Note: the PDK is modified. The flow below ran on ASAP7 with modified .lib files, in which the cells' delays, pin capacitances and power were randomly rescaled. The results are therefore not those of the original ASAP7. The other PDK files (.lef, .gds, wire RC) are unchanged.

## config.mk

```make
export PLATFORM = asap7
export DESIGN_NAME = regs_sd
export DESIGN_NICKNAME = d
export VERILOG_FILES = /design/src/rtl/regs_sd_pkg.sv /design/src/rtl/regs_sd.sv
export SDC_FILE = /design/constraint.sdc
export NUM_CORES = 1
export LEC_CHECK = 0
export BC_NLDM_LIB_FILES = /design/modified/asap7sc7p5t_AO_RVT_FF_nldm_211120.lib /design/modified/asap7sc7p5t_INVBUF_RVT_FF_nldm_220122.lib /design/modified/asap7sc7p5t_OA_RVT_FF_nldm_211120.lib /design/modified/asap7sc7p5t_SIMPLE_RVT_FF_nldm_211120.lib /design/modified/asap7sc7p5t_SEQ_RVT_FF_nldm_220123.lib
export BUFFER_PORTS_ARGS = -buffer_cell BUFx2_ASAP7_75t_R
export CORE_MARGIN = 1
export CORE_UTILIZATION = 60
export CORNER = BC
export DETAILED_ROUTE_END_ITERATION = 8
export PLACE_DENSITY = 0.85
export SYNTH_ARGS = -nofsm -noshare
export SYNTH_HDL_FRONTEND = slang
export SYNTH_SLANG_ARGS = --single-unit
export TNS_END_PERCENT = 5
```

## constraint.sdc

```tcl
# times in ps, capacitances in fF
create_clock -name clk -period 280 [get_ports clk]
set_clock_uncertainty 20 [all_clocks]
set_input_delay 28 -clock clk [delete_from_list [all_inputs] [get_ports clk]]
set_output_delay 28 -clock clk [all_outputs]
set_load 2 [all_outputs]
```

## src/rtl/regs_sd_pkg.sv

```systemverilog
// Shared defaults and handshake state type for the regs_sd register file.
package regs_sd_pkg;

  localparam int DEF_DATA_WIDTH = 32;
  localparam int DEF_ADDR_WIDTH = 5;
  localparam int DEF_REG_COUNT  = 28;

  typedef enum logic {
    IDLE = 1'b0,
    ACK  = 1'b1
  } regs_sd_state_e;

endpackage

```

## src/rtl/regs_sd.sv

```systemverilog
// Register file behind a 4-phase req/ack handshake; one access per req pulse,
// registered read data, out-of-range addresses acknowledged but inert.
module regs_sd
  import regs_sd_pkg::*;
#(
  parameter int DATA_WIDTH = DEF_DATA_WIDTH,
  parameter int ADDR_WIDTH = DEF_ADDR_WIDTH,
  parameter int REG_COUNT  = DEF_REG_COUNT
) (
  input  logic                  clk,
  input  logic                  reset,
  input  logic                  rw,
  input  logic [ADDR_WIDTH-1:0] addr,
  input  logic [DATA_WIDTH-1:0] data_in,
  output logic [DATA_WIDTH-1:0] data_out,
  output logic                  ack,
  input  logic                  req
);

  regs_sd_state_e                        state_q, state_d;
  logic [REG_COUNT-1:0][DATA_WIDTH-1:0]  regs_q, regs_d;
  logic [DATA_WIDTH-1:0]                 dout_q, dout_d;
  logic                                  ack_q, ack_d;
  logic [DATA_WIDTH-1:0]                 rd_data;

  always_comb begin
    state_d = state_q;
    regs_d  = regs_q;
    dout_d  = dout_q;
    rd_data = '0;

    // Unmatched (invalid) addresses fall through to zero read data.
    for (int i = 0; i < REG_COUNT; i++)
      if (addr == ADDR_WIDTH'(i)) rd_data = regs_q[i];

    case (state_q)
      IDLE: begin
        if (req) begin
          state_d = ACK;
          if (rw) begin
            for (int i = 0; i < REG_COUNT; i++)
              if (addr == ADDR_WIDTH'(i)) regs_d[i] = data_in;
          end else begin
            dout_d = rd_data;
          end
        end
      end
      ACK: begin
        // Inputs are ignored here; only req falling releases the handshake.
        if (!req) state_d = IDLE;
      end
    endcase

    ack_d = (state_d == ACK);
  end

  always_ff @(posedge clk or negedge reset) begin
    if (!reset) begin
      state_q <= IDLE;
      regs_q  <= '0;
      dout_q  <= '0;
      ack_q   <= 1'b0;
    end else begin
      state_q <= state_d;
      regs_q  <= regs_d;
      dout_q  <= dout_d;
      ack_q   <= ack_d;
    end
  end

  assign data_out = dout_q;
  assign ack      = ack_q;

endmodule

```

## asap7_excerpts/config.mk

```make
# Excerpt of asap7/config.mk
# A value set with ?= is a default, which the design's own settings replace.
export DONT_USE_CELLS          = *x1p*_ASAP7* *xp*_ASAP7*
export DONT_USE_CELLS          += SDF* ICG*
export IO_PLACER_H             ?= M4
export IO_PLACER_V             ?= M5
export MIN_ROUTING_LAYER       ?= M2
export MIN_CLK_ROUTING_LAYER   ?= M4
export MAX_ROUTING_LAYER       ?= M7
```

## asap7_excerpts/tech.lef

```lef
# Excerpt of asap7/lef/asap7_tech_1x_201209.lef
LAYER M2
  TYPE ROUTING ;
  DIRECTION HORIZONTAL ;
  WIDTH 0.018 ;
  PITCH 0.045 0.036 ;
END M2
LAYER M3
  TYPE ROUTING ;
  DIRECTION VERTICAL ;
  PITCH 0.036 ;
  WIDTH 0.018 ;
END M3
LAYER M4
  TYPE ROUTING ;
  DIRECTION HORIZONTAL ;
  PITCH 0.048 ;
  WIDTH 0.024 ;
END M4
LAYER M5
  TYPE ROUTING ;
  DIRECTION VERTICAL ;
  PITCH 0.048 ;
  WIDTH 0.024 ;
END M5
LAYER M6
  TYPE ROUTING ;
  DIRECTION HORIZONTAL ;
  PITCH 0.064 ;
  WIDTH 0.032 ;
END M6
LAYER M7
  TYPE ROUTING ;
  DIRECTION VERTICAL ;
  PITCH 0.064 ;
  WIDTH 0.032 ;
  TYPE ROUTING ;
  DIRECTION VERTICAL ;
END M7
# Excerpt of asap7/lef/asap7sc7p5t_28_R_1x_220121a.lef
SITE asap7sc7p5t
  CLASS CORE ;
  SIZE 0.054 BY 0.270 ;
END asap7sc7p5t
```

## asap7_excerpts/setRC.tcl

```tcl
# Excerpt of asap7/setRC.tcl
# Resistance in kohm and capacitance in fF, per um of wire. Final timing uses extracted values instead.
set_layer_rc -layer M2 -resistance 4.62311E-02 -capacitance 1.84542E-01
set_layer_rc -layer M3 -resistance 3.63251E-02 -capacitance 1.53955E-01
set_layer_rc -layer M4 -resistance 2.03083E-02 -capacitance 1.89434E-01
set_layer_rc -layer M5 -resistance 1.93005E-02 -capacitance 1.71593E-01
set_layer_rc -layer M6 -resistance 1.18619E-02 -capacitance 1.76146E-01
set_layer_rc -layer M7 -resistance 1.25311E-02 -capacitance 1.47030E-01
set_wire_rc -signal -resistance 3.23151E-02 -capacitance 1.73323E-01
set_wire_rc -clock -resistance 5.13971E-02 -capacitance 1.44549E-01
```

## asap7_excerpts/modified/cells.lib

```liberty
/* modified .lib: these are not the original PDK's values */
/* Excerpt of the modified library that the flow read. It holds, for a selection of cell families,
   the type with the most instances after synthesis (run 1). Some cells of the worst setup path
   after synthesis (run 1) are included. Delay tables are given for some arcs of that path, cut to
   the rows and columns near its slews and loads. Where several tables fit an arc's edges, the
   slowest sets its delay; tables that set no delay on this path are left out. The other tables are
   samples, cut to their first index points. Units and nominal conditions, the same in each file,
   are given once. Other cells, attributes and tables are omitted. */
/* /design/modified/asap7sc7p5t_AO_RVT_FF_nldm_211120.lib (modified) */
library (asap7sc7p5t_AO_RVT_FF_nldm_211120) {
  delay_model : table_lookup;
  capacitive_load_unit (1,ff);
  leakage_power_unit : "1pW";
  time_unit : "1ps";
  voltage_unit : "1V";
  nom_voltage : 0.77;
  lu_table_template (delay_template_7x7_x1) {
    variable_1 : input_net_transition;
    variable_2 : total_output_net_capacitance;
  }
  power_lut_template (power_template_7x7_x1) {
    variable_1 : input_transition_time;
    variable_2 : total_output_net_capacitance;
  }
  cell (AO21x1_ASAP7_75t_R) {
    area : 0.08748;
    leakage_power () {
      value : 71.3531;
    }
    pin (Y) {
      direction : output;
      function : "(A1 * A2) + (B)";
      max_capacitance : 46.08;
      timing () {
        related_pin : "A1";
        timing_sense : positive_unate;
        timing_type : combinational;
        cell_fall (delay_template_7x7_x1) {
          index_1 ("5, 10, 20");
          index_2 ("0.72, 1.44");
          values ( \
            "12.5462, 14.4682", \
            "13.8596, 15.7804", \
            "16.3908, 18.3273" \
          );
        }
      }
      internal_power () {
        related_pin : "B";
        when : "(!A1 * !A2)";
        rise_power (power_template_7x7_x1) {
          index_1 ("5, 10, 20");
          index_2 ("0.72, 1.44");
          values ( \
            "0.115844, 0.121293", \
            "0.110281, 0.114766", \
            "0.107024, 0.111089" \
          );
        }
      }
    }
    pin (A1) {
      direction : input;
      capacitance : 0.74401;
      rise_capacitance : 0.74401;
      fall_capacitance : 0.733916;
    }
    pin (A2) {
      direction : input;
      capacitance : 0.761008;
      rise_capacitance : 0.761008;
      fall_capacitance : 0.760801;
    }
    pin (B) {
      direction : input;
      capacitance : 0.761356;
      rise_capacitance : 0.752182;
      fall_capacitance : 0.761356;
    }
  }
  cell (AOI22x1_ASAP7_75t_R) {
    area : 0.1458;
    pin (Y) {
      direction : output;
      function : "(!A1 * !B1) + (!A1 * !B2) + (!A2 * !B1) + (!A2 * !B2)";
      max_capacitance : 46.08;
      timing () {
        related_pin : "B1";
        timing_sense : negative_unate;
        timing_type : combinational;
        when : "(!A1 * A2 * B2)";
        cell_rise (delay_template_7x7_x1) {
          index_1 ("5, 10");
          index_2 ("0.72, 1.44");
          values ( \
            "8.22124, 9.85758", \
            "9.30802, 10.9489" \
          );
        }
      }
    }
    pin (A1) {
      direction : input;
      capacitance : 1.43869;
      rise_capacitance : 1.43869;
      fall_capacitance : 1.4183;
    }
    pin (A2) {
      direction : input;
      capacitance : 1.60195;
      rise_capacitance : 1.60195;
      fall_capacitance : 1.60144;
    }
    pin (B1) {
      direction : input;
      capacitance : 1.32383;
      rise_capacitance : 1.32295;
      fall_capacitance : 1.32383;
    }
    pin (B2) {
      direction : input;
      capacitance : 1.49827;
      rise_capacitance : 1.48074;
      fall_capacitance : 1.49827;
    }
  }
}
/* /design/modified/asap7sc7p5t_INVBUF_RVT_FF_nldm_220122.lib (modified) */
library (asap7sc7p5t_INVBUF_RVT_FF_nldm_211120) {
  lu_table_template (delay_template_7x7_x1) {
    variable_1 : input_net_transition;
    variable_2 : total_output_net_capacitance;
  }
  cell (BUFx2_ASAP7_75t_R) {
    area : 0.0729;
    leakage_power () {
      value : 80.0203;
    }
    pin (Y) {
      direction : output;
      function : "A";
      max_capacitance : 92.16;
      timing () {
        related_pin : "A";
        timing_sense : positive_unate;
        timing_type : combinational;
        cell_fall (delay_template_7x7_x1) {
          index_1 ("5, 10, 20");
          index_2 ("2.88, 5.76, 11.52");
          values ( \
            "12.4844, 15.5368, 21.0904", \
            "13.7961, 16.825, 22.377", \
            "16.3035, 19.3346, 24.8528" \
          );
        }
      }
    }
    pin (A) {
      direction : input;
      capacitance : 0.530879;
      rise_capacitance : 0.530879;
      fall_capacitance : 0.53057;
    }
  }
  cell (INVx1_ASAP7_75t_R) {
    area : 0.04374;
    leakage_power () {
      value : 28.0499;
    }
    pin (Y) {
      direction : output;
      function : "!A";
      max_capacitance : 46.08;
      timing () {
        related_pin : "A";
        timing_sense : negative_unate;
        timing_type : combinational;
        cell_rise (delay_template_7x7_x1) {
          index_1 ("5, 10");
          index_2 ("0.72, 1.44");
          values ( \
            "4.42733, 6.11076", \
            "5.68724, 7.54427" \
          );
        }
      }
    }
    pin (A) {
      direction : input;
      capacitance : 0.799948;
      rise_capacitance : 0.799903;
      fall_capacitance : 0.799948;
    }
  }
}
/* /design/modified/asap7sc7p5t_OA_RVT_FF_nldm_211120.lib (modified) */
library (asap7sc7p5t_OA_RVT_FF_nldm_211120) {
  lu_table_template (delay_template_7x7_x1) {
    variable_1 : input_net_transition;
    variable_2 : total_output_net_capacitance;
  }
  cell (OA21x2_ASAP7_75t_R) {
    area : 0.10206;
    leakage_power () {
      value : 168.118;
    }
    pin (Y) {
      direction : output;
      function : "(A1 * B) + (A2 * B)";
      max_capacitance : 92.16;
    }
    pin (A1) {
      direction : input;
      capacitance : 0.636908;
      rise_capacitance : 0.628424;
      fall_capacitance : 0.636908;
    }
    pin (A2) {
      direction : input;
      capacitance : 0.667945;
      rise_capacitance : 0.667945;
      fall_capacitance : 0.667874;
    }
    pin (B) {
      direction : input;
      capacitance : 0.655411;
      rise_capacitance : 0.655411;
      fall_capacitance : 0.64813;
    }
  }
  cell (OA221x2_ASAP7_75t_R) {
    area : 0.23328;
    pin (Y) {
      direction : output;
      function : "(A1 * B1 * C) + (A1 * B2 * C) + (A2 * B1 * C) + (A2 * B2 * C)";
      max_capacitance : 92.16;
      timing () {
        related_pin : "B1";
        timing_sense : positive_unate;
        timing_type : combinational;
        when : "(A1 * !A2 * !B2 * C)";
        cell_fall (delay_template_7x7_x1) {
          index_1 ("5, 10");
          index_2 ("1.44, 2.88");
          values ( \
            "18.9717, 21.3294", \
            "19.8426, 22.1984" \
          );
        }
      }
    }
    pin (A1) {
      direction : input;
      capacitance : 0.990649;
      rise_capacitance : 0.990649;
      fall_capacitance : 0.982459;
    }
    pin (A2) {
      direction : input;
      capacitance : 1.05576;
      rise_capacitance : 1.05576;
      fall_capacitance : 1.03901;
    }
    pin (B1) {
      direction : input;
      capacitance : 0.971007;
      rise_capacitance : 0.971007;
      fall_capacitance : 0.963825;
    }
    pin (B2) {
      direction : input;
      capacitance : 1.03925;
      rise_capacitance : 1.03925;
      fall_capacitance : 1.02399;
    }
    pin (C) {
      direction : input;
      capacitance : 1.01517;
      rise_capacitance : 1.0135;
      fall_capacitance : 1.01517;
    }
  }
}
/* /design/modified/asap7sc7p5t_SIMPLE_RVT_FF_nldm_211120.lib (modified) */
library (asap7sc7p5t_SIMPLE_RVT_FF_nldm_250407) {
  lu_table_template (delay_template_7x7) {
    variable_1 : input_net_transition;
    variable_2 : total_output_net_capacitance;
  }
  power_lut_template (power_template_7x7) {
    variable_1 : input_transition_time;
    variable_2 : total_output_net_capacitance;
  }
  cell (AND3x1_ASAP7_75t_R) {
    area : 0.08748;
    cell_leakage_power : 49.0065;
    leakage_power () {
      value : 49.0065;
    }
    pin (Y) {
      direction : output;
      function : "(A * B * C)";
      max_capacitance : 46.08;
    }
    pin (A) {
      direction : input;
      capacitance : 0.542257;
      rise_capacitance : 0.54151;
      fall_capacitance : 0.542257;
    }
    pin (B) {
      direction : input;
      capacitance : 0.508331;
      rise_capacitance : 0.508331;
      fall_capacitance : 0.499059;
    }
    pin (C) {
      direction : input;
      capacitance : 0.535696;
      rise_capacitance : 0.535696;
      fall_capacitance : 0.525787;
    }
  }
  cell (AND4x1_ASAP7_75t_R) {
    area : 0.10206;
    pin (Y) {
      direction : output;
      function : "(A * B * C * D)";
      max_capacitance : 46.08;
      timing () {
        related_pin : "D";
        timing_sense : positive_unate;
        timing_type : combinational;
        cell_fall (delay_template_7x7) {
          index_1 ("5, 10");
          index_2 ("0.72, 1.44");
          values ( \
            "11.9384, 13.9406", \
            "13.6485, 15.6408" \
          );
        }
      }
    }
    pin (A) {
      direction : input;
      capacitance : 0.5458;
      rise_capacitance : 0.544802;
      fall_capacitance : 0.5458;
    }
    pin (B) {
      direction : input;
      capacitance : 0.509503;
      rise_capacitance : 0.509503;
      fall_capacitance : 0.500752;
    }
    pin (C) {
      direction : input;
      capacitance : 0.508052;
      rise_capacitance : 0.508052;
      fall_capacitance : 0.498525;
    }
    pin (D) {
      direction : input;
      capacitance : 0.522946;
      rise_capacitance : 0.522946;
      fall_capacitance : 0.512814;
    }
  }
  cell (NAND2x1_ASAP7_75t_R) {
    area : 0.08748;
    cell_leakage_power : 88.3576;
    leakage_power () {
      value : 88.3576;
    }
    pin (Y) {
      direction : output;
      function : "(!A) + (!B)";
      max_capacitance : 46.08;
      timing () {
        related_pin : "A";
        timing_sense : negative_unate;
        timing_type : combinational;
        cell_rise (delay_template_7x7) {
          index_1 ("5, 10, 20");
          index_2 ("0.72, 1.44, 2.88");
          values ( \
            "7.59984, 9.56206, 13.3763", \
            "9.2061, 11.18, 15.0203", \
            "12.0484, 14.3971, 18.3887" \
          );
        }
      }
    }
    pin (A) {
      direction : input;
      capacitance : 1.19767;
      rise_capacitance : 1.19767;
      fall_capacitance : 1.16029;
    }
    pin (B) {
      direction : input;
      capacitance : 1.19941;
      rise_capacitance : 1.19762;
      fall_capacitance : 1.19941;
    }
  }
  cell (NOR2x1_ASAP7_75t_R) {
    area : 0.08748;
    cell_leakage_power : 33.4872;
    leakage_power () {
      value : 33.4872;
    }
    pin (Y) {
      direction : output;
      function : "(!A * !B)";
      max_capacitance : 46.08;
      internal_power () {
        related_pin : "B";
        rise_power (power_template_7x7) {
          index_1 ("5, 10");
          index_2 ("0.72, 1.44");
          values ( \
            "0.326355, 0.333897", \
            "0.31797, 0.324224" \
          );
        }
      }
    }
    pin (A) {
      direction : input;
      capacitance : 0.936918;
      rise_capacitance : 0.905365;
      fall_capacitance : 0.936918;
    }
    pin (B) {
      direction : input;
      capacitance : 0.949603;
      rise_capacitance : 0.949603;
      fall_capacitance : 0.947918;
    }
  }
  cell (NOR2x2_ASAP7_75t_R) {
    area : 0.1458;
    pin (Y) {
      direction : output;
      function : "(!A * !B)";
      max_capacitance : 92.16;
      timing () {
        related_pin : "A";
        timing_sense : negative_unate;
        timing_type : combinational;
        cell_fall (delay_template_7x7) {
          index_1 ("10, 20");
          index_2 ("2.88, 5.76");
          values ( \
            "5.64548, 7.5609", \
            "7.161, 9.28834" \
          );
        }
      }
    }
    pin (A) {
      direction : input;
      capacitance : 1.81315;
      rise_capacitance : 1.75335;
      fall_capacitance : 1.81315;
    }
    pin (B) {
      direction : input;
      capacitance : 1.91486;
      rise_capacitance : 1.91486;
      fall_capacitance : 1.91123;
    }
  }
  cell (OR3x1_ASAP7_75t_R) {
    area : 0.08748;
    cell_leakage_power : 93.1926;
    leakage_power () {
      value : 93.1926;
    }
    pin (Y) {
      direction : output;
      function : "(A) + (B) + (C)";
      max_capacitance : 46.08;
      timing () {
        related_pin : "A";
        timing_sense : positive_unate;
        timing_type : combinational;
        cell_rise (delay_template_7x7) {
          index_1 ("5, 10, 20");
          index_2 ("0.72, 1.44, 2.88");
          values ( \
            "7.28944, 8.80825, 11.655", \
            "8.31631, 9.83704, 12.6893", \
            "9.71893, 11.2616, 14.1529" \
          );
        }
      }
    }
    pin (A) {
      direction : input;
      capacitance : 0.745212;
      rise_capacitance : 0.745212;
      fall_capacitance : 0.743812;
    }
    pin (B) {
      direction : input;
      capacitance : 0.699033;
      rise_capacitance : 0.685664;
      fall_capacitance : 0.699033;
    }
    pin (C) {
      direction : input;
      capacitance : 0.736746;
      rise_capacitance : 0.721806;
      fall_capacitance : 0.736746;
    }
  }
  cell (TIEHIx1_ASAP7_75t_R) {
    area : 0.04374;
    cell_leakage_power : 0.665931;
    leakage_power () {
      value : 0.665931;
    }
    pin (H) {
      direction : output;
      function : "1";
    }
  }
}
/* /design/modified/asap7sc7p5t_SEQ_RVT_FF_nldm_220123.lib (modified) */
library (asap7sc7p5t_SEQ_RVT_FF_nldm_220123) {
  lu_table_template (delay_template_7x7) {
    variable_1 : input_net_transition;
    variable_2 : total_output_net_capacitance;
  }
  power_lut_template (passive_power_template_7x1) {
    variable_1 : input_transition_time;
  }
  cell (DFFASRHQNx1_ASAP7_75t_R) {
    area : 0.37908;
    leakage_power () {
      value : 244.059;
    }
    pin (QN) {
      direction : output;
      function : "IQN";
      max_capacitance : 46.08;
      timing () {
        related_pin : "CLK";
        timing_sense : non_unate;
        timing_type : rising_edge;
        cell_rise (delay_template_7x7) {
          index_1 ("5, 10");
          index_2 ("0.72, 1.44, 2.88");
          values ( \
            "35.8356, 39.2615, 44.9162", \
            "37.3052, 40.741, 46.3984" \
          );
        }
      }
    }
    pin (CLK) {
      direction : input;
      capacitance : 0.447805;
      rise_capacitance : 0.447805;
      fall_capacitance : 0.447633;
      internal_power () {
        when : "(!D * !RESETN * !SETN * !QN)";
        rise_power (passive_power_template_7x1) {
          index_1 ("5, 10, 20");
          values ( \
            "0.34119, 0.336253, 0.331471" \
          );
        }
      }
    }
    pin (D) {
      direction : input;
      capacitance : 0.554852;
      rise_capacitance : 0.554852;
      fall_capacitance : 0.552255;
    }
    pin (RESETN) {
      direction : input;
      capacitance : 0.714589;
      rise_capacitance : 0.714589;
      fall_capacitance : 0.71227;
    }
    pin (SETN) {
      direction : input;
      capacitance : 1.03637;
      rise_capacitance : 1.03428;
      fall_capacitance : 1.03637;
    }
    ff (IQN,IQNN) {
      clear : "!SETN";
      clocked_on : "CLK";
      next_state : "!D";
      preset : "!RESETN";
    }
  }
}
```

# results with the modified .lib
Word-level counts from Yosys, hierarchy flattened
Index checks and enable logic that the tools add are counted.

word-level totals
  register bits = 929
  word-level logic and storage cells = 118
  input port bits = 41
  output and inout bits = 33

operators by class
  reduce and logical (&&, ||, !) cells = 30
  multiplexer cells = 29
  bitwise logic cells = 2
  equal/unequal tests = 27

operator list
  cell                                                              count
  32-bit two-way mux                                                28
  4-bit AND reduction                                               28
  5-bit == test (second input constant)                             12
  5-bit by 4-bit == test with 1-bit output (second input constant)  8
  5-bit by 3-bit == test with 1-bit output (second input constant)  4
  5-bit by 2-bit == test with 1-bit output (second input constant)  2
  5-bit by 1-bit == test with 1-bit output (second input constant)  1
  5-bit logical NOT                                                 1
  3-bit AND reduction                                               1
  1-bit inverter                                                    2
  1-bit two-way mux                                                 1

Logic depth before layout (Yosys ltp)
Gate-level depths: netlist (run 1).

  depth after elaboration = 29
  gate-level depth with buffers = 12
  gate-level depth less buffers = 9

Worst setup path after synthesis (run 1)
OpenSTA, ideal clock, no wires.

  path type = in2reg
  from = in addr[1]
  to = reg dout_q[10], in the netlist data_out[10]
  buffers on the path = 3
  library setup time = 14.8 ps
  slack = 48.7 ps
  arrival = 196.4 ps
  cell stages on the path = 12
  path through = BUFx3 -> NOR2x2 -> AND4x1 -> BUFx2 -> BUFx2 -> AO221x1 -> AO21x1 -> OA221x2 -> AO21x1 -> AO21x1 -> AO21x1 -> AOI22x1

on the way
  word-level cells in the longest chain between the ends = 29
  elaborated cells on any way between the ends = 56

RTL lines
  what                              line           RTL
  start: declaration                regs_sd.sv:13  input logic [ADDR_WIDTH-1:0] addr,
  5-bit logical NOT                 regs_sd.sv:34  if (addr == ADDR_WIDTH'(i)) rd_data = regs_q[i];
  32-bit two-way mux (27 in a row)  regs_sd.sv:34
  32-bit two-way mux *              regs_sd.sv:34
  end signal: assignment            regs_sd.sv:66  dout_q <= dout_d;
  end: declaration                  regs_sd.sv:22  logic [DATA_WIDTH-1:0] dout_q, dout_d;

Mark *: on every way between the ends. The rest lies on a longest branch, timed or not.
A chain may end at the register's enable or synchronous reset.

Cells and area after synthesis (run 1), for the excerpt's cell types
instances and area
  cell type         count  area of all instances (µm²)
  AO21x1            1,098  96.053
  DFFASRHQNx1       929    352.165
  NOR2x1            889    77.770
  BUFx2             435    31.712
  OA21x2            129    13.166
  INVx1             84     3.674
  AND3x1            63     5.511
  NAND2x1           63     5.511
  OR3x1             45     3.937
  AOI22x1           32     4.666
  AND4x1            22     2.245
  OA221x2           16     3.732
  NOR2x2            1      0.146
  TIEHIx1           1      0.044
  other types (21)  489    64.371
  all cells         4,296  664.702

Slew, load and delay along the worst setup path after synthesis (run 1)
OpenSTA, ideal clock, no wires.

launch
  path type = in2reg
  arrival at the input port = 28.0 ps

arc by arc
  cell type  timing arc  edge in and out  slew at the input (ps)  fanout  output load (fF)  cell delay (ps)  output arrival (ps)
  BUFx3      A->Y        rise->rise       0.0                     8       6.44              12.2             40.2
  NOR2x2     A->Y        rise->fall       12.7                    6       4.39              7.1              47.3
  AND4x1     D->Y        fall->fall       8.9                     1       0.53              12.8             60.1
  BUFx2      A->Y        fall->fall       5.5                     7       4.05              13.9             74.0
  BUFx2      A->Y        fall->fall       10.6                    10      5.88              17.1             91.0
  AO221x1    A2->Y       fall->fall       14.1                    2       1.74              23.2             114.2
  AO21x1     B->Y        fall->fall       12.2                    1       0.96              15.2             129.5
  OA221x2    B1->Y       fall->fall       7.5                     1       0.73              18.2             147.7
  AO21x1     A1->Y       fall->fall       7.0                     1       0.76              13.2             160.9
  AO21x1     A2->Y       fall->fall       6.5                     1       0.73              12.3             173.2
  AO21x1     A1->Y       fall->fall       6.5                     1       1.32              14.6             187.7
  AOI22x1    B1->Y       fall->rise       8.8                     1       0.55              8.7              196.4

at the end point
  arrival = 196.4 ps
  required time = 245.2 ps
  slack = 48.7 ps

# results with the modified .lib
==> results of run 1 <==
==> power breakdown <==
part           switching [mW]  total (mW)  internal (mW)
sequential              0.537        6.16           5.63
combinational            1.04        1.89          0.852
clock                    1.67        3.17           1.50
==> per-layer routing <==
metal / share of wire, % / GRT usage, % / wire length, um / up-vias
M3: 50 / 30.61 / 7767 / 4653
M7: 0 / 0 / 0 / -
M2: 29 / 35.85 / 4527 / 26048
M1: - / - / - / 15842
M6: 0.23 / 0.1349 / 36 / 0
M4: 19 / 4.527 / 2908 / 296
M5: 1.9 / 1.861 / 289 / 18
==> logic make-up after synthesis <==
logic type             count (synthesis)  synth area share, %
buffers and inverters                543                5.681
other                                  1             0.006580
flip-flops                           929                52.98
AO/OA/AOI/OAI                       1662                25.89
AND/OR/NAND/NOR                     1161                15.44
==> registers in the layout, summed over array words and instances (netlist names) <==
name and flops:
data_out 32, regs_q 896, ack 1
==> cell usage after synthesis (all sizes together) (2+ instances only) <==
| library cell | count |
|---|---|
| AO21 | 1098 |
| DFFASRHQN | 929 |
| NOR2 | 890 |
| BUF | 457 |
| OA21 | 129 |
| OA22 | 115 |
| AO221 | 108 |
| INV | 86 |
| NAND2 | 65 |
| OA211 | 64 |
| AND3 | 63 |
| OA222 | 46 |
| OR3 | 45 |
| AO32 | 44 |
| AND2 | 36 |
| AOI22 | 32 |
| AND4 | 22 |
| OR2 | 19 |
| OA221 | 16 |
| OR4 | 16 |
| OAI21 | 7 |
| AND5 | 3 |
| OR5 | 2 |
==> cell type report <==
cell class / instances / area [sq um]
clock buffer: 73 / 21.13
clock inverter: 16 / 1.662
fill: 5054 / 353.4
inverter: 86 / 3.805
multi-input combinational: 2823 / 275.2
sequential: 929 / 352.2
tap: 306 / 8.923
tie: 929 / 40.63
timing repair buffer: 399 / 36.99
==> worst reg2reg max path, delay by kind of cell (launching register included) <==
family | cells | stage delay (ps)
flip-flops | 1 | 44
AND/OR/NAND/NOR | 2 | 60
buffers and inverters | 2 | 38
AO/OA/AOI/OAI | 1 | 77
==> per-stage QoR <==
step	setup WS [ps]	instance area, sq um
final	22.27	740.5
after CTS	45.46	740.4
after floorplan	48.75	705.3
after detailed placement	15.14	706.7
after global routing	24.28	740.5
after global placement	17.03	706.7
==> worst paths after layout <==
check                              from            to
setup reg to reg                    ack    regs_q[91]
max in group asynchronous         reset   regs_q[423]
hold reg to reg            data_out[17]  data_out[17]
hold / removal              data_in[17]    regs_q[17]
min in group asynchronous         reset   regs_q[376]
setup / recovery                    ack    regs_q[91]
==> timing repair <==
item,4_1_cts,5_1_grt
setup buffers,0,0
hold buffers,150,1
endpoints found under the hold margin,1740,1
==> run summary, run 1 <==
Async set-or-reset flop fraction in the synthesized netlist = 100.0%
Antenna Nets Post-Route = 0
CTS resizes = 0
Setup slack on the worst flop-to-flop path = 22 ps
CTS buffer count = 48
Fin Setup TNS = 0 ps
Status = finished clean
Initial drt markers = 1,813
Commonest non-fill, non-tap cells in the layout = 1,098 x AO21x1, 929 x DFFASRHQNx1, 929 x TIEHIx1
Area Overhead vs Synth = 11.40%
Area fraction of the dominant cell type after synthesis = 52.98%
Synthesized area = 664.7 sq um
Core Box Area = 1094 sq um
Synth Warn # = 1
Hold WS = 2.710 ps
Register area share after synthesis = 52.98%
First-pass GRT wire length = 23.51 mm
DR vias = 46.86k
Max-slew violation count = 0
WL/cell = 2.792 um
Most common cell after layout, fill and taps aside = AO21x1
CP max stage cell = DFFASRHQNx1
CTS tree = built
Period utilization = 92.05%
Die H = 35.28 um
Post-layout total power = 11.22 mW
Wirelength, routed = 15.53 mm
Worst path max stage delay = 44 ps
FF+latch count, synth = 929
Cells after DPL = 5,321
Initial DRT Pass Iterations = 4
Top area cells in the synthesized netlist = DFFASRHQNx1 53%, AO21x1 14%, NOR2x1 12%
Port Buffers = 73
Syn avg cell area = 0.1547 sq um
Top Ports = 74
Fmax = 3880 MHz
ANT cells = 0
Post-Layout Cell Count = 5,561
Largest area contributor in the netlist = DFFASRHQNx1
GRT Util Overall = 14.79%
Grt total ovfl = 0
CTS Sinks = 929
Critical path buffers and inverters = 2
Hold path cells = 6
RSZ-0062 raised after global routing = false
Cell-by-cell trace of the critical path = AND3x1, BUFx3, AND2x2, BUFx6f, AO21x1
CP Class = flop to flop
Ys flop type = DFFASRHQNx1
Post-DP HPWL = 9.893 mm
Core Rows = 122
Maximum vdd drop = 0.007810 V
CP Launch Type = flop
Largest net degree at the start of global routing = 84
CTS max path bufs = 3
Max Cap Viol = 0
Vias in the first global route = 40.89k
Hold Crit Class = input pin to flop
Vias per cell = 8.426
Gpl congestion = 0.6005
Worst path arrival time = 283 ps
Finish-stage setup viols = 0
Least-Margin Pin Slew = 196.8 ps
Cell variety after synth = 35
Syn Inst Count = 4,296
PwrDens = 15,160 nW/um^2
Relative slew margins = 38.49%
Die area = 1245 sq um
Worst path depth = 5
Width of the die = 35.28 um
Clock-pin slew on the worst setup and hold paths = 16 ps
NumNets Final = 5,257
Critical Path RT = 305 ps
Post-route minimum period = 257.7 ps
Worst-case reg-to-reg path depth = 5
Clk Latency, worst-skew pair = 63 ps
DRC viols = 0
Hold Fails Final Rpt = 0
Layout cell share with drive strength beyond 1 = 17.87%
Starting Density = 60.76%
Final Util = 67.69%
Root buffer cell = BUFx8
H-tree Lvls = 2
Critical-path maximum fanout = 64
Setup crit end kind = flop
Leak = 405.3 nW
Worst path top cell family by delay = flip-flops
No activity file was read; power rests on OpenSTA's default activity.
==> inputs of run 2 (changes only) <==
--- a/config.mk
+++ b/config.mk
@@ -7,11 +7,13 @@
 export LEC_CHECK = 0
 export BC_NLDM_LIB_FILES = /design/modified/asap7sc7p5t_AO_RVT_FF_nldm_211120.lib /design/modified/asap7sc7p5t_INVBUF_RVT_FF_nldm_220122.lib /design/modified/asap7sc7p5t_OA_RVT_FF_nldm_211120.lib /design/modified/asap7sc7p5t_SIMPLE_RVT_FF_nldm_211120.lib /design/modified/asap7sc7p5t_SEQ_RVT_FF_nldm_220123.lib
 export BUFFER_PORTS_ARGS = -buffer_cell BUFx2_ASAP7_75t_R
+export CELL_PAD_IN_SITES_DETAIL_PLACEMENT = 1
+export CELL_PAD_IN_SITES_GLOBAL_PLACEMENT = 1
 export CORE_MARGIN = 1
-export CORE_UTILIZATION = 60
+export CORE_UTILIZATION = 53
 export CORNER = BC
 export DETAILED_ROUTE_END_ITERATION = 8
-export PLACE_DENSITY = 0.85
+export PLACE_DENSITY = 0.89
 export SYNTH_ARGS = -nofsm -noshare
 export SYNTH_HDL_FRONTEND = slang
 export SYNTH_SLANG_ARGS = --single-unit
# results with the modified .lib
==> run 2 against run 1 <==
Utilization decreased by 7.9 points. Sequential share of layout area is 0.13 points lower. Combinational power is 2% higher. Clock power decreased by 5%. Highest routed layer unchanged. Routed wire length rose by 11%. Clock-buffer cell count rose by 2. Largest cell class unchanged.
==> run summary, run 2 (synthesized netlist as in run 1, its figures left out) <==
Fin Setup TNS = 0 ps
Clk pwr share = 27.2%
CTS Sinks = 929
Hold Crit Class = input pin to flop
Least-Margin Pin Slew = 256.5 ps
Pint = 7.840 mW
Sequential share of power = 55.5%
Vias in the first global route = 43.24k
Pre-CTS setup slack = 10.11 ps
Hold-fix buffers, CTS = 148
Antenna Nets Post-Route = 0
Final Util = 59.81%
Post-DP HPWL = 11.14 mm
Port Buffers = 73
CTS tree = built
Switch Pwr = 3.282 mW
Most common cell after layout, fill and taps aside = AO21x1
CTS buffer count = 50
Leak = 407.8 nW
Wirelength, routed = 17.19 mm
First-pass GRT wire length = 25.79 mm
RSZ-0062 raised after global routing = false
Sw frac = 29.51%
Fmax = 3931 MHz
Max reg flops = 896
CP Class = flop to flop
Routed wl M3 = 9.011 mm
Core Rows = 130
Placed Area = 711.0 sq um
Grt total ovfl = 0
Die area = 1400 sq um
Top Ports = 74
Fin area = 742.6 sq um
Highest routed layer = M6
CTS max path bufs = 3
Critical-path maximum fanout = 28
Setup Fix Bufs, Post-CTS = 0
Clock-pin slew on the worst setup and hold paths = 14 ps
DRC viols = 0
Initial DRT Pass Iterations = 6
Core Box Area = 1241 sq um
Commonest non-fill, non-tap cells in the layout = 1,098 x AO21x1, 929 x DFFASRHQNx1, 929 x TIEHIx1
Finish-stage setup viols = 0
Clk Latency, worst-skew pair = 65 ps
Area Overhead vs Synth = 11.72%
NumNets Final = 5,304
Worst path arrival time = 282 ps
Post-route minimum period = 254.4 ps
Setup crit end kind = flop
Status = finished clean
Die H = 37.41 um
WL/cell = 3.053 um
Root buffer cell = BUFx8
Starting Density = 53.54%
H-tree Lvls = 2
Period utilization = 90.85%
Max-slew violation count = 0
GRT Util Overall = 14.47%
Layout cell share with drive strength beyond 1 = 18.63%
ANT cells = 0
Maximum vdd drop = 0.007457 V
Hold Fails Final Rpt = 0
CP Launch Type = flop
DR vias = 47.61k
Largest net degree at the start of global routing = 88
Initial drt markers = 1,618
Gpl congestion = 0.5939
Relative slew margins = 19.84%
PwrDens = 14,980 nW/um^2
Width of the die = 37.41 um
Vias per cell = 8.456
M2 Wirelength = 5.246 mm
Max Cap Viol = 0
Critical Path RT = 308 ps
M4 wire length = 2.586 mm
Final WS setup = 25.63 ps
Largest Register = regs_q
Gate power share = 17.3%
CTS resizes = 0
run 2: cell count changes in the layout (fill, tap and decap cells not counted), moves of 3 or more:
| cell | before | now |
|---|---|---|
| BUFx16f | 44 | 48 |
| BUFx2 | 226 | 231 |
| BUFx3 | 90 | 141 |
| BUFx24 | 8 | 1 |
| INVx2 | 8 | 11 |
| INVx3 | 3 | 6 |
run 2: path summary, 6_finish.rpt:
check / startpoint / endpoint / slack [ps] / depth (start not counted)
worst min-delay path: data_in[26] / regs_q[890] / 4 / 4
worst min register to register: data_out[17] / data_out[17] / 18 / 1
worst max-delay path: ack / regs_q[40] / 26 / 5
min in group asynchronous: reset / regs_q[210] / 12 / 6
max in group asynchronous: reset / regs_q[164] / 114 / 7
worst max register to register: ack / regs_q[40] / 26 / 5
run 2: final cells by class:
type / instances / area [sq um]
inverters: 86 / 3.805
repair buffers: 444 / 40.50
flip-flops and latches: 929 / 352.2
clock inverters: 18 / 1.225
fillers: 8346 / 498.9
well taps: 326 / 9.506
clock buffers: 75 / 19.55
tie cells: 929 / 40.63
multi-input cells: 2823 / 275.2
run 2: critical path, stage by stage, from the launching register on:
cell and delay (ps):
DFFASRHQNx1 46, AND3x1 23, BUFx6f 12, AND3x2 60, BUFx6f 22, AO21x1 17
run 2: per-layer routing:
| layer | global-route usage, % | up-vias |
|---|---|---|
| M1 | - | 15938 |
| M2 | 34.06 | 27292 |
| M3 | 31.68 | 4098 |
| M4 | 2.847 | 277 |
| M5 | 2.086 | 4 |
| M6 | 0 | 0 |
| M7 | 0 | - |
run 2: per-stage QoR:
step / hold slack, ps / power [mW] / cells
3_5_place_dp: 9.668 / 8.087 / 5389
4_1_cts: 0.05065 / 11.08 / 5630
5_1_grt: 1.213 / 11.37 / 5630
3_3_place_gp: 9.486 / 8.030 / 5389
2_1_floorplan: -8.397 / 7.681 / 5224
6_report: 3.875 / 11.12 / 5630
run 2: power by group through the flow:
stage	Clock [mW]	Sequential (mW)	Combinational, mW
after global placement	0	6.23	1.80
after global routing	3.15	6.20	2.03
after CTS	3.02	6.17	1.90
after floorplan	0	6.15	1.53
final	3.02	6.17	1.93
after detailed placement	0	6.25	1.84
==> inputs of run 3 (changes only) <==
--- a/config.mk
+++ b/config.mk
@@ -14,6 +14,7 @@
 export CORNER = BC
 export DETAILED_ROUTE_END_ITERATION = 8
 export PLACE_DENSITY = 0.89
+export REMOVE_ABC_BUFFERS = 1
 export SYNTH_ARGS = -nofsm -noshare
 export SYNTH_HDL_FRONTEND = slang
 export SYNTH_SLANG_ARGS = --single-unit
# results with the modified .lib
==> run 3 against run 2 <==
Fmax is 4.2% higher. Routed wire length is 3.9% lower. Combinational power hardly changed. Clock-buffer cell count is 3 higher. Cell count is 0.28% lower. Flip-flop and latch count stayed put. Clock power is 6% higher. Sequential share of layout area hardly changed. Utilization hardly changed. Global-route usage is 0.58 points lower. Largest cell class unchanged. Highest routed layer unchanged.
==> run summary, run 3 (synthesized netlist as in run 1, its figures left out) <==
Final WS setup = 35.90 ps
Hold Crit Class = input pin to flop
CTS resizes = 0
CTS tree = built
Busiest grt layer = M2
Starting Density = 53.54%
Setup crit end kind = flop
RSZ-0062 raised after global routing = false
Maximum vdd drop = 0.007452 V
Layout cell share with drive strength beyond 1 = 18.38%
Finish-stage setup viols = 0
GR Util M3 = 28.63%
Worst path arrival time = 269 ps
Post-Layout Cell Count = 5,614
Die area = 1400 sq um
Max-slew violation count = 0
Post-DP HPWL = 10.50 mm
Worst Setup SP = ack
CTS max path bufs = 3
Antenna Nets Post-Route = 0
Post-route minimum period = 244.1 ps
Vias in the first global route = 42.50k
Port Buffers = 73
Critical Path End = regs_q[7]
Least-Margin Pin Slew = 198.7 ps
DR vias = 47.07k
WL/cell = 2.943 um
Pre-CTS setup slack = 12.16 ps
Max Cap Viol = 0
Leak = 406.8 nW
Clk Latency, worst-skew pair = 66 ps
Fmax = 4097 MHz
Cells after DPL = 5,357
GRT Util Overall = 13.89%
Relative slew margins = 37.92%
Worst-case reg-to-reg path depth = 6
CTS Sinks = 929
Most common cell after layout, fill and taps aside = AO21x1
DRC viols = 0
CP Class = flop to flop
Area Overhead vs Synth = 11.69%
NumNets Final = 5,288
Root buffer cell = BUFx8
Worst r2r src = ack
Multi-input logic area = 275.2 sq um
Top Ports = 74
Critical R2R Capture = regs_q[7]
Largest Register = regs_q
Initial drt markers = 1,643
CP Launch Type = flop
Core Rows = 130
Vias per cell = 8.384
First-pass GRT wire length = 24.93 mm
Register Area = 352.2 sq um
GRT M2 Usage = 35.08%
Max reg flops = 896
Final Util = 59.80%
Critical Path RT = 305 ps
Status = finished clean
Initial DRT Pass Iterations = 5
Fillers = 8,328
Wirelength, routed = 16.52 mm
Width of the die = 37.41 um
Clock-pin slew on the worst setup and hold paths = 13 ps
Largest net degree at the start of global routing = 81
Fin Setup TNS = 0 ps
ANT cells = 0
Setup slack on the worst flop-to-flop path = 36 ps
Post-layout total power = 11.27 mW
Critical-path maximum fanout = 42
PwrDens = 15,180 nW/um^2
CTS buffer count = 50
M4 Track Usage GR = 3.262%
Period utilization = 87.18%
Grt total ovfl = 0
Gpl congestion = 0.5889
Commonest non-fill, non-tap cells in the layout = 1,098 x AO21x1, 929 x DFFASRHQNx1, 929 x TIEHIx1
Hold Fails Final Rpt = 0
Core Box Area = 1241 sq um
Die H = 37.41 um
H-tree Lvls = 2
-- run 3: timing repair --
| item | 4_1_cts | 5_1_grt |
|---|---|---|
| hold buffers | 164 | 0 |
| endpoints found under the hold margin | 1474 | 0 |
| setup buffers | 0 | 0 |
-- run 3: layer usage --
metal	wire length (um)	part of all wire, %	vias to the layer above
M1	-	-	15906
M2	5383	33	26996
M3	8213	50	3953
M4	2705	16	205
M5	208	1.3	6
M6	11	0.067	0
M7	0	0	-
-- run 3: layout make-up --
| cell class | instances | share of cell area (%) |
|---|---|---|
| Timing Repair Buffer | 428 | 5.181 |
| Tap cell | 326 | 1.280 |
| Clock inverter | 15 | 0.1355 |
| Sequential cell | 929 | 47.44 |
| Multi-Input combinational cell | 2823 | 37.07 |
| Inverter | 86 | 0.5126 |
| Clock buffer | 78 | 2.913 |
| Tie cell | 929 | 5.474 |
-- run 3: through the flow --
stage	hold WS [ps]	cell area, sq um
after detailed placement	8.984	707.8
after global routing	0.8015	742.4
after floorplan	-8.397	671.3
after CTS	0.2991	742.4
final	1.970	742.4
after global placement	8.113	707.8
-- run 3: worst min path at each step --
stage,startpoint,end,cells after the start
finish,data_in[17],regs_q[689],6
global route,data_in[17],regs_q[689],6
CTS,data_in[27],regs_q[443],4
detailed placement,reset,regs_q[768],1
global placement,reset,regs_q[832],1
floorplan,reset,ack,0
-- run 3: worst max-delay path, stage by stage, from the launching register on --
cell	delay [ps]
DFFASRHQNx1	43
AND3x1	31
BUFx6f	16
AND3x2	28
BUFx6f	15
AO21x1	20
BUFx2	10
-- run 3: power by group --
part,total [mW],internal (mW),switching (mW)
combinational,1.90,0.856,1.05
sequential,6.18,5.63,0.548
clock,3.19,1.51,1.68
